--- config.mk ---
export PLATFORM = asap7
export DESIGN_NAME = fifo_rr_scheduler
export DESIGN_NICKNAME = d
export VERILOG_FILES = /design/src/rtl/fifo_rr_scheduler.sv
export SDC_FILE = /design/constraint.sdc
export NUM_CORES = 1
export LEC_CHECK = 0
export BUFFER_PORTS_ARGS = -buffer_cell BUFx2_ASAP7_75t_R
export CAP_MARGIN = 20
export CORE_AREA = 1 1 10.3 8.7
export CORNER = BC
export CTS_CLUSTER_DIAMETER = 50
export DETAILED_ROUTE_END_ITERATION = 10
export DIE_AREA = 0 0 11.3 9.7
export PLACE_DENSITY = 0.72
export SYNTH_ARGS = -nofsm -noshare
export SYNTH_HDL_FRONTEND = slang
export SYNTH_SLANG_ARGS = --single-unit
--- constraint.sdc ---
# times in ps, capacitances in fF
create_clock -name clk -period 310 [get_ports clk]
set_input_delay 77.5 -clock clk [delete_from_list [all_inputs] [get_ports clk]]
set_output_delay 77.5 -clock clk [all_outputs]
set_load 5 [all_outputs]
--- src/rtl/fifo_rr_scheduler.sv ---
// Round-robin read scheduler: drains NUM_CH synchronous FIFOs into a single
// valid/ready stream and tags each word with its source channel. FIFO reads
// have one cycle of registered latency. A 2-entry skid buffer plus an
// inflight flag absorbs that latency without ever overflowing.
module fifo_rr_scheduler #(
   parameter int DATA_W    = 8,
   parameter int NUM_CH    = 4,
   parameter int CH_W      = 2,
   parameter int MAX_BURST = 4
) (
   input  logic                     clk,
   input  logic                     reset,
   input  logic                     enable,
   input  logic [NUM_CH-1:0]        fifo_is_empty,
   output logic [NUM_CH-1:0]        fifo_read_en,
   input  logic [NUM_CH*DATA_W-1:0] fifo_data,
   output logic [DATA_W-1:0]        out_data,
   output logic [CH_W-1:0]          out_ch,
   output logic                     out_valid,
   input  logic                     out_ready
);

   typedef enum logic {S_IDLE, S_BURST} state_t;

   localparam logic [7:0]      MAX_B8   = 8'(MAX_BURST);
   localparam logic [CH_W-1:0] LAST_CH0 = CH_W'(NUM_CH - 1);

   // arbitration state
   state_t            state_q, state_d;
   logic [CH_W-1:0]   cur_ch_q, cur_ch_d;
   logic [CH_W-1:0]   last_ch_q, last_ch_d;
   logic [7:0]        burst_cnt_q, burst_cnt_d;

   // output buffer state
   logic [1:0]        occ_q, occ_d;
   logic              inflight_q, inflight_d;
   logic [CH_W-1:0]   infl_ch_q, infl_ch_d;
   logic [DATA_W-1:0] buf_data_q [2];
   logic [DATA_W-1:0] buf_data_d [2];
   logic [CH_W-1:0]   buf_ch_q [2];
   logic [CH_W-1:0]   buf_ch_d [2];

   logic              pop, push, space;
   logic              rd_go;
   logic [CH_W-1:0]   rd_ch;
   logic              cand_vld;
   logic [CH_W-1:0]   cand_ch;
   logic [DATA_W-1:0] cap_data;
   logic [1:0]        wr_pos;

   // (base + k) mod NUM_CH, also correct when NUM_CH is not a power of two
   function automatic logic [CH_W-1:0] ch_add(input logic [CH_W-1:0] base, input int k);
      int s;
      s = (int'(base) + k) % NUM_CH;
      return CH_W'(s);
   endfunction

   assign pop       = (occ_q != 2'd0) && out_ready;
   assign push      = inflight_q;
   assign out_valid = (occ_q != 2'd0);
   assign out_data  = buf_data_q[0];
   assign out_ch    = buf_ch_q[0];

   // a read is allowed only if the word it produces is guaranteed a buffer slot
   always_comb begin
      space = ({1'b0, occ_q} + {2'b0, inflight_q}) < (3'd2 + {2'b0, pop});
   end

   // cyclic search starting just after the last granted channel; walking k
   // downwards lets the nearest nonempty channel win
   always_comb begin
      cand_vld = 1'b0;
      cand_ch  = '0;
      for (int k = NUM_CH; k >= 1; k--) begin
         if (!fifo_is_empty[ch_add(last_ch_q, k)]) begin
            cand_vld = 1'b1;
            cand_ch  = ch_add(last_ch_q, k);
         end
      end
   end

   // grant / burst control; the read strobe is combinational, so it is
   // gated off while reset is high to avoid popping words that would be lost
   always_comb begin
      state_d     = state_q;
      cur_ch_d    = cur_ch_q;
      last_ch_d   = last_ch_q;
      burst_cnt_d = burst_cnt_q;
      rd_go       = 1'b0;
      rd_ch       = cur_ch_q;
      case (state_q)
         S_IDLE: begin
            if (enable && cand_vld && space) begin
               rd_go       = 1'b1;
               rd_ch       = cand_ch;
               cur_ch_d    = cand_ch;
               last_ch_d   = cand_ch;
               burst_cnt_d = 8'd1;
               state_d     = S_BURST;
            end
         end
         S_BURST: begin
            if (enable && !fifo_is_empty[cur_ch_q] && (burst_cnt_q < MAX_B8)) begin
               // a stall caused only by lack of space keeps the burst alive
               if (space) begin
                  rd_go       = 1'b1;
                  burst_cnt_d = burst_cnt_q + 8'd1;
               end
            end else begin
               state_d = S_IDLE;
            end
         end
         default: state_d = S_IDLE;
      endcase
      if (reset) rd_go = 1'b0;
   end

   // one-hot read strobe
   always_comb begin
      fifo_read_en = rd_go ? (NUM_CH'(1) << rd_ch) : '0;
   end

   // select the slice of the channel whose read was issued last cycle
   always_comb begin
      cap_data = '0;
      for (int i = 0; i < NUM_CH; i++) begin
         if (infl_ch_q == CH_W'(i)) cap_data = fifo_data[i*DATA_W +: DATA_W];
      end
   end

   // output buffer: head always in slot 0, pop shifts, capture goes to the
   // first free slot after the pop
   always_comb begin
      buf_data_d = buf_data_q;
      buf_ch_d   = buf_ch_q;
      if (pop) begin
         buf_data_d[0] = buf_data_q[1];
         buf_ch_d[0]   = buf_ch_q[1];
      end
      wr_pos = occ_q - {1'b0, pop};
      if (push) begin
         if (wr_pos == 2'd0) begin
            buf_data_d[0] = cap_data;
            buf_ch_d[0]   = infl_ch_q;
         end else begin
            buf_data_d[1] = cap_data;
            buf_ch_d[1]   = infl_ch_q;
         end
      end
      occ_d      = occ_q + {1'b0, push} - {1'b0, pop};
      inflight_d = rd_go;
      infl_ch_d  = rd_ch;
   end

   // arbitration registers
   always_ff @(posedge clk) begin
      if (reset) begin
         state_q     <= S_IDLE;
         cur_ch_q    <= '0;
         last_ch_q   <= LAST_CH0;
         burst_cnt_q <= '0;
      end else begin
         state_q     <= state_d;
         cur_ch_q    <= cur_ch_d;
         last_ch_q   <= last_ch_d;
         burst_cnt_q <= burst_cnt_d;
      end
   end

   // buffer registers; reset discards buffered and inflight words
   always_ff @(posedge clk) begin
      if (reset) begin
         occ_q      <= '0;
         inflight_q <= 1'b0;
         infl_ch_q  <= '0;
         buf_data_q <= '{default: '0};
         buf_ch_q   <= '{default: '0};
      end else begin
         occ_q      <= occ_d;
         inflight_q <= inflight_d;
         infl_ch_q  <= infl_ch_d;
         buf_data_q <= buf_data_d;
         buf_ch_q   <= buf_ch_d;
      end
   end

endmodule

* Word-level counts from Yosys, hierarchy flattened
Index checks and enable logic that the tools add are counted.
** Storage, ports and cells
- Flip-flop bits (word level) :: 36
- Memory bits (read-only) :: 0
- Logic and storage cells :: 92
- Input port bits :: 40
- Memory bits (writable) :: 0
- Latch bits :: 0
- Memories :: 0
** Operators by class
- Mux-type cells :: 44
- Bitwise operators :: 2
- Reductions and logical operators :: 12
- Equal/unequal tests :: 6
- Multipliers :: 0
- Divide/modulo/power cells :: 0
- Order comparisons :: 7
- $add $sub $neg :: 10
- Shift-type cells :: 1
** Operators with widths (number)
- $mux W8 :: 10
- $mux W2 :: 9
- $mux W16 :: 1
- $pmux W8 S2 :: 1
- $lt A2 B3 Y1 const B :: 5
- $mux W1 :: 14
- $bmux W1 S2 :: 5
- $add A8 B1 Y8 const B :: 1
- $lt A8 B3 Y1 const B :: 1
- $mux W4 :: 2
- $logic_and A1 B1 Y1 :: 5
- $add A2 B1 Y2 const B :: 2
- $add A2 B2 Y2 const B :: 2
- $eq A2 B2 Y1 const B :: 2
- $logic_not A2 Y1 :: 2
- $ne A2 B1 Y1 const B :: 2
- $pmux W1 S2 :: 2
- $reduce_and A2 Y1 :: 2
- $shl A1 B2 Y4 const A :: 1
- $sub A2 B1 Y2 :: 2
- $add A2 B1 Y3 :: 1
- $add A2 B1 Y3 const A :: 1
- $lt A3 B3 Y1 :: 1
- $reduce_and A3 Y1 :: 1
- 6 further kinds :: 7

* Depth between registers and ports, before layout
Gate-level depths: netlist of the first run.
- Word-level depth :: 13
- Depth in mapped cells :: 8

* Least setup slack after synthesis of the first run
No wires, ideal clock.
- Path kind :: in2out
- Start :: input port out_ready
- End :: output port fifo_read_en[2]
- Arrival time :: 214.4 ps
- Required time :: 232.5 ps
- Slack :: 18.1 ps
- Stages on the path :: 7
- Buffers on the path :: 1
- Cell sequence :: BUFx3 > OAI21x1 > OA21x2 > OR4x1 > OA21x2 > INVx1 > AND3x2
** Between the ends
- Word-level cells in the longest chain between the ends :: 8
- Elaborated cells on any way between the ends :: 13
- Classes of those cells :: add/sub: 1; order compare: 1; shift: 1; mux: 8; reduce/logical: 2
** Ends and longest elaborated chain
- start, declared :: RTL line 20 : input logic out_ready
- $logic_and A1 B1 Y1 (*) :: RTL line 58 : assign pop = (occ_q != 2'd0) && out_ready;
- $add A2 B1 Y3 (*) :: RTL line 66 : space = ({1'b0, occ_q} + {2'b0, inflight_q}) < (3'd2 + {2'b0, pop});
- $lt A3 B3 Y1 (*) :: RTL line 66
- $mux W1 / $logic_and A1 B1 Y1 (equally long branches) :: RTL line 105, 93
- $mux W1, or another cell as far along :: RTL line 103 : if (enable && !fifo_is_empty[cur_ch_q] && (burst_cnt_q < MAX_B8)) begin
- $pmux W1 S2 / $mux W2 (equally long branches) :: RTL line 91 : case (state_q)
- $mux W1 / $shl A1 B2 Y4 (equally long branches) :: RTL line 115, 120
- $mux W4 (*) :: RTL line 120 : fifo_read_en = rd_go ? (NUM_CH'(1) << rd_ch) : '0;
- end, declared :: RTL line 15 : output logic [NUM_CH-1:0] fifo_read_en,
Mark *: on every way between the ends. The rest lies on a longest branch, timed or not.

* Worst setup path after layout of the first run
- Start :: register last_ch_q[0]
- End :: output port fifo_read_en[0]
** Between the ends
- Word-level cells in the longest chain between the ends :: 13
- Elaborated cells on any way between the ends :: 29
- Classes of those cells :: add/sub: 4; shift: 1; mux: 22; reduce/logical: 2
** Ends and longest elaborated chain
- start, declared :: RTL line 31 : logic [CH_W-1:0] last_ch_q, last_ch_d;
- start signal, assigned :: RTL line 165 : last_ch_q <= last_ch_d;
- $add A2 B1 Y2 :: RTL line 54 : s = (int'(base) + k) % NUM_CH;
- $bmux W1 S2 :: RTL line 75 : if (!fifo_is_empty[ch_add(last_ch_q, k)]) begin
- $mux W1 (not written as such) :: RTL line 75
- $mux W1 (4 in series) :: RTL line 75
- $logic_and A1 B1 Y1 (2 in series) :: RTL line 93 : if (enable && cand_vld && space) begin
- $mux W1 / $mux W2 (equally long branches) :: RTL line 93
- $pmux W1 S2 / $mux W2 (equally long branches) :: RTL line 91
- $mux W1 / $shl A1 B2 Y4 (equally long branches) :: RTL line 115, 120
- $mux W4 (*) :: RTL line 120
Mark *: on every way between the ends. The rest lies on a longest branch, timed or not. The select of a mux whose other input is x is not followed.

==> reports/qor.csv, run 1 <==
metric,value,unit
critPathCaptureType,output pin,
root_buffer,BUFx2,
yosys_warnings,1,
total_leakage_power,25.7,nW
fp.dieW,11.3,microns
timing.final.max_slew_violations,0,
clock_path_buffers,2,
timing.critical_path.fanout_max,5,
syn_area,32.7,sq um
cts_sinks,36,
top_level_ports,55,
critical_path.endpoint,fifo_read_en[0],
reg2reg_from,infl_ch_q[0],
cap_violations,0,
path_clk_slew,27,ps
floorplan.initialDensity,46.8,%
die_ht,9.70,microns
synthToLayoutAreaGrowth,20.5,%
timing.final.crit_share,100,%
mostFrequentLayoutCells,"BUFx2 (54), INVx1 (42), DFFHQNx1 (35)",
reg2reg_depth,6,
critical-path-slowest-cell,DFFHQNx1,
grt_overflow,0,
cp_class,register to output pin,
worst-endpoint-arrival,233,ps
whs,37.2,ps
detailed_place_hpwl,491,microns
grt_pass1_wl,999,microns
r2r_end,buf_data_q[1],
slew_headroom,67.1,%
grt_most_used_layer,M2,
power_density,12000,nW/um^2
timing.hold.worst.class,register to register,
grt_use_m2,15.7,%
avgViaCountPerCell,6.11,
r2r_setup_slk,108,ps
critical_path_required,233,ps
cts-buffers-inserted,5,
cts_tree,built,
initialDrtViolationCount,66,
global_route.usage.m4,3.63,%
status,finished with violations,
row_count,28,
grt_pass1_vias,2319,
io_buffers,54,
antenna_cells_inserted,0,
htree_num_levels,2,
largest_area_contributor_in_the_netlist,DFFHQNx1,
synthesis.nets,318,
hold_viol_final,0,
ys_ff_latch,36,
violated_checks,setup timing,
syn-instance-count,278,
routed_wl,618,microns
cp_slowest_stage_delay,43,ps
layout.cells.most_common,BUFx2,
via_count,2389,
max_clock_freq,3220,MHz
share_of_yosys_cell_area_claimed_by_the_top_area_cell_type,32.1,%
cp_cell_sequence,"BUFx3, AND3x1, AO21x1, OR3x1, OA31x2, AO22x2, AND3x2, BUFx6f",
route.detailed.drc,0,
firstDrtPassIters,4,
core_region_area,69.8,sq um
tightest_slew,105,ps
postLayoutCellArea,39.4,sq um
final_antenna_net_count,0,
drive_gt1_share,47.2,%
grt.total_usage,7.14,%
fp.dieArea,110,sq um
timing.critical_path.from,last_ch_q[0],
syn_avg_cell_area,0.118,sq um
final.min_clock_period,310,ps
min_delay_path_depth,1,
cts_hold_repair.buffers,0,
timing.critical_path.from_type,register,
use_m3,12.9,%
postLayoutSetupSlackWorst,-0.491,ps
synthDistinctLibCells,35,
setup_repair_after_global_routing_missed_its_margin,true,
place.gp.congestion,0.529,
finish.net_count,374,
finish.utilization,56.4,%
max-vdd-ir-drop,3.65,mV
fin_worst_skew,3.40,ps
pin_count_of_the_biggest_net_entering_global_routing,25,
placedInstanceArea,38.0,sq um
setup_viol,2,
fraction_of_the_yosys_area_taken_by_sequential_cells,32.1,%
avgRoutedWirePerCell,1.58,microns
ys_top_cells_by_area,"DFFHQNx1 (32%), OA211x2 (11%), NAND2x1 (8.3%), OA21x2 (5.9%), INVx1 (5.8%)",
insertion_delay,40,ps
flip-flops by register name, indices dropped and copies added (netlist names):
name,cells
out_ch,2
buf_ch_q,2
infl_ch_q,2
out_data,8
occ_q,2
buf_data_q,8
state_q,1
inflight_q,1
burst_cnt_q,8
last_ch_q,2
worst min path at each step:
stage | start | to | slack (ps)
finish | burst_cnt_q[2] | burst_cnt_q[2] | 37
global route | burst_cnt_q[7] | burst_cnt_q[7] | 39
CTS | burst_cnt_q[2] | burst_cnt_q[2] | 37
detailed placement | burst_cnt_q[2] | burst_cnt_q[2] | 36
global placement | burst_cnt_q[7] | burst_cnt_q[7] | 36
floorplan | burst_cnt_q[2] | burst_cnt_q[2] | 34
timing repair:
item,CTS,global route
setup buffers,2,0
gates resized for setup,9,2
hold endpoints to repair,0,0
setup endpoints to repair,4,4
pin swaps,6,4
per-stage QoR:
| stage | power (W) | std cells | TNS (ps) | worst slack (ps) |
|---|---|---|---|---|
| floorplan | 0.000315 | 278 | 0 | 18.1 |
| global placement | 0.000343 | 381 | -5.72 | -2.88 |
| detailed placement | 0.000345 | 381 | -12.8 | -5.07 |
| CTS | 0.000475 | 391 | -0.315 | -0.203 |
| global route | 0.000486 | 391 | -20.3 | -6.82 |
| finish | 0.000474 | 391 | -0.750 | -0.491 |
synth_stat cells (all sizes together):
cell,number
OA31,1
AND2,5
INV,45
NAND3,1
DFFHQN,36
BUF,25
OA211,31
AO21,10
NOR2,19
NOR3,3
OR2,8
AOI21,2
AND4,4
AOI221,2
NAND2,32
AO22,1
OR4,6
AO32,1
AND3,8
AND5,1
XNOR2,1
AO221,2
OAI21,12
OA21,19
OR3,3
cells by family after synthesis:
kind of cell / synth area share, %
compound gates: 28.3
xor+xnor: 0.491
buf+inv: 12.3
flops: 32.1
simple gates: 26.8
metal layers:
layer / routed length (microns) / up-vias
M1: - / 1036
M2: 252 / 1217
M3: 271 / 95
M4: 55 / 41
M5: 38 / 0
M6: 0 / 0
M7: 0 / -
layout make-up:
| type | count | area, sq um |
|---|---|---|
| multi-input combinational | 172 | 18.2 |
| clock inverter | 1 | 0.102 |
| clock buffer | 7 | 0.831 |
| timing repair buffer | 74 | 6.11 |
| inverter | 45 | 2.04 |
| tap | 56 | 1.63 |
| sequential | 36 | 10.5 |
| fill | 369 | 30.4 |
power by group:
part	internal (W)	switching (W)
sequential	0.000188	0.00000773
clock	0.0000682	0.0000643
combinational	0.0000700	0.0000752
critical path: cells and delay by family, from the launching register on:
kind	cells	cell delay, ps
AOI/OAI and AO/OA	3	58
buffers and inverters	2	32
DFF	1	43
and+or+nand+nor	3	59
(Power assumes the default switching activity.)
==> run 2, diff against run 1 <==
==> constraint.sdc (replaced) <==
# times in ps, capacitances in fF
create_clock -name clk -period 310 [get_ports clk]
set_input_delay 46.5 -clock clk [delete_from_list [all_inputs] [get_ports clk]]
set_output_delay 46.5 -clock clk [all_outputs]
set_load 5 [all_outputs]
==> run 2 against run 1 <==
Against the previous run: the flow now finishes without violations; highest routed layer unchanged; sequential share of layout area increased by 1.5 points; first-iteration DRC count decreased by 7.6%; cell area decreased by 5.4%; total power decreased by 7.5%; count of clock-buffer cells in the layout unchanged; non-clock buffer count decreased by 17; cell count decreased by 4.3%; core utilization decreased by 3.0 points; setup slack improved by 9.7 ps; combinational power decreased by 9.7%; sequential power about the same; sequential cell count unchanged; largest power group unchanged.
==> reports/qor.csv, run 2 (synthesis gave the netlist of run 1 again) <==
metric,value,unit,change
cts-resized-gates,0,,-9
comb_power_share,29.9,%,-0.8 points
m4WireLength,49,microns,-11%
grt_overflow,0,,unchanged
reg2reg_depth,6,,unchanged
path_clk_slew,26,ps,about the same
timing.hold.worst.class,input pin to register,,
final.min_clock_period,301,ps,-9.66 ps
clock_path_buffers,2,,unchanged
status,completed,,
reg2reg_from,infl_ch_q[0],,
critPathCaptureType,output pin,,
layout.cells.most_common,BUFx2,,
wl_m3,258,microns,-4.8%
cts_hold_repair.buffers,0,,unchanged
grt_pass1_wl,979,microns,-2.0%
grt_pass1_vias,2241,,-3.4%
cts_sinks,36,,unchanged
row_count,28,,unchanged
cts_tree,built,,
pin_count_of_the_biggest_net_entering_global_routing,25,,unchanged
switchingPower,0.000141,W,-4.3%
initialDrtViolationCount,61,,-7.6%
detailed_place_hpwl,462,microns,-5.8%
insertion_delay,39,ps,about the same
share_of_total_power_consumed_by_net_switching,32.2,%,+1.1 points
htree_num_levels,2,,unchanged
worst-endpoint-arrival,254,ps,+21 ps
hold_viol_final,0,,unchanged
drt-m2-wl,251,microns,-0.40%
setup_viol,0,,-2
highest-signal-layer,M5,,
fin_tns_setup,0,ps,+0.750 ps
root_buffer,BUFx2,,
grt.total_usage,6.92,%,-0.23 points
route.detailed.drc,0,,unchanged
core_region_area,69.8,sq um,unchanged
routed_wl,600,microns,-2.9%
filler_cell_count,391,,+6.0%
timing.critical_path.fanout_max,7,,+2
top_level_ports,55,,unchanged
via_count,2384,,-0.21%
timing.final.max_slew_violations,0,,unchanged
power_density,11800,nW/um^2,-2.2%
cap_violations,0,,unchanged
die_ht,9.70,microns,unchanged
fp.dieW,11.3,microns,unchanged
mostFrequentLayoutCells,"BUFx2 (60), INVx1 (43), DFFHQNx1 (36)",,
avgViaCountPerCell,6.37,,+4.3%
drive_gt1_share,43.7,%,-3.5 points
critical_path_required,264,ps,+31 ps
firstDrtPassIters,4,,unchanged
slew_headroom,65.9,%,-1.2 points
max-vdd-ir-drop,2.85,mV,-22%
pwr-share-seq,45.0,%,+3.6 points
io_buffers,54,,unchanged
floorplan.initialDensity,46.8,%,unchanged
r2r_end,buf_data_q[7],,
avgRoutedWirePerCell,1.60,microns,+1.5%
synthToLayoutAreaGrowth,14.0,%,
finish.net_count,357,,-4.5%
max_clock_freq,3320,MHz,+3.2%
timing.final.crit_share,97.0,%,-3.1 points
postCtsSetupRepairBufs,0,,-2
setup_repair_after_global_routing_missed_its_margin,false,,
total_leakage_power,23.4,nW,-8.9%
r2r_setup_slk,102,ps,-6 ps
critical_path.endpoint,fifo_read_en[0],,
internal_power,0.000297,W,-8.9%
final_antenna_net_count,0,,unchanged
fp.dieArea,110,sq um,unchanged
cts-buffers-inserted,5,,unchanged
timing.critical_path.from_type,register,,
tightest_slew,109,ps,+3.96 ps
place.gp.congestion,0.538,,+1.7%
finish.utilization,53.4,%,-3.0 points
cp_class,register to output pin,,
antenna_cells_inserted,0,,unchanged
pwr-share-clk,25.1,%,-2.9 points
timing.critical_path.from,last_ch_q[0],,
fin_worst_skew,4.10,ps,+0.702 ps
==> run 2: stage by stage <==
stage / cell area [sq um] / hold slack, ps / cells / total power, W / setup WS (ps)
after floorplan: 32.7 / 34.4 / 278 / 0.000315 / 77.7
after global placement: 36.5 / 35.4 / 366 / 0.000335 / 52.1
after detailed placement: 36.5 / 35.8 / 366 / 0.000336 / 50.2
after CTS: 37.3 / 24.5 / 374 / 0.000440 / 9.97
after global routing: 37.3 / 22.9 / 374 / 0.000452 / 0.0963
final: 37.3 / 24.3 / 374 / 0.000438 / 9.17
==> run 2: metal layers <==
metal	GRT usage, %	vias up
M4	2.77	44
M7	0	-
M1	-	1002
M5	3.42	0
M2	16.2	1226
M6	0	0
M3	11.8	112
==> run 2: worst max-delay path, stage by stage, from the launching register on <==
cell and delay, ps:
DFFHQNx1 55, INVx1 27, AND4x1 26, OR3x1 18
OA31x2 23, AO22x2 23, AND3x2 23, BUFx2 19
==> run 2: final cells by class <==
type	instances	area, sq um	share of cell area [%]
clock buffers	7	0.671	1.80
repair buffers	57	4.20	11.3
flip-flops and latches	36	10.5	28.2
inverters	45	2.03	5.44
well taps	56	1.63	4.38
multi-input cells	172	18.2	48.7
clock inverters	1	0.0729	0.196
==> run 2: power by group through the flow <==
stage               logic (W)  registers (W)  clock network [W]
global placement     0.000130       0.000204                  0
detailed placement   0.000131       0.000204                  0
global route         0.000137       0.000198           0.000117
CTS                  0.000132       0.000197           0.000111
finish               0.000131       0.000197           0.000110
floorplan            0.000114       0.000201                  0
==> run 2: worst min-delay path by stage <==
| stage | from | endpoint | slack (ps) | cells after the start |
|---|---|---|---|---|
| after floorplan | burst_cnt_q[2] | burst_cnt_q[2] | 34 | 1 |
| after global placement | burst_cnt_q[2] | burst_cnt_q[2] | 35 | 1 |
| after detailed placement | burst_cnt_q[2] | burst_cnt_q[2] | 36 | 1 |
| after CTS | reset | out_ch[1] | 25 | 2 |
| after global routing | reset | out_ch[0] | 23 | 2 |
| final | reset | out_ch[1] | 24 | 2 |
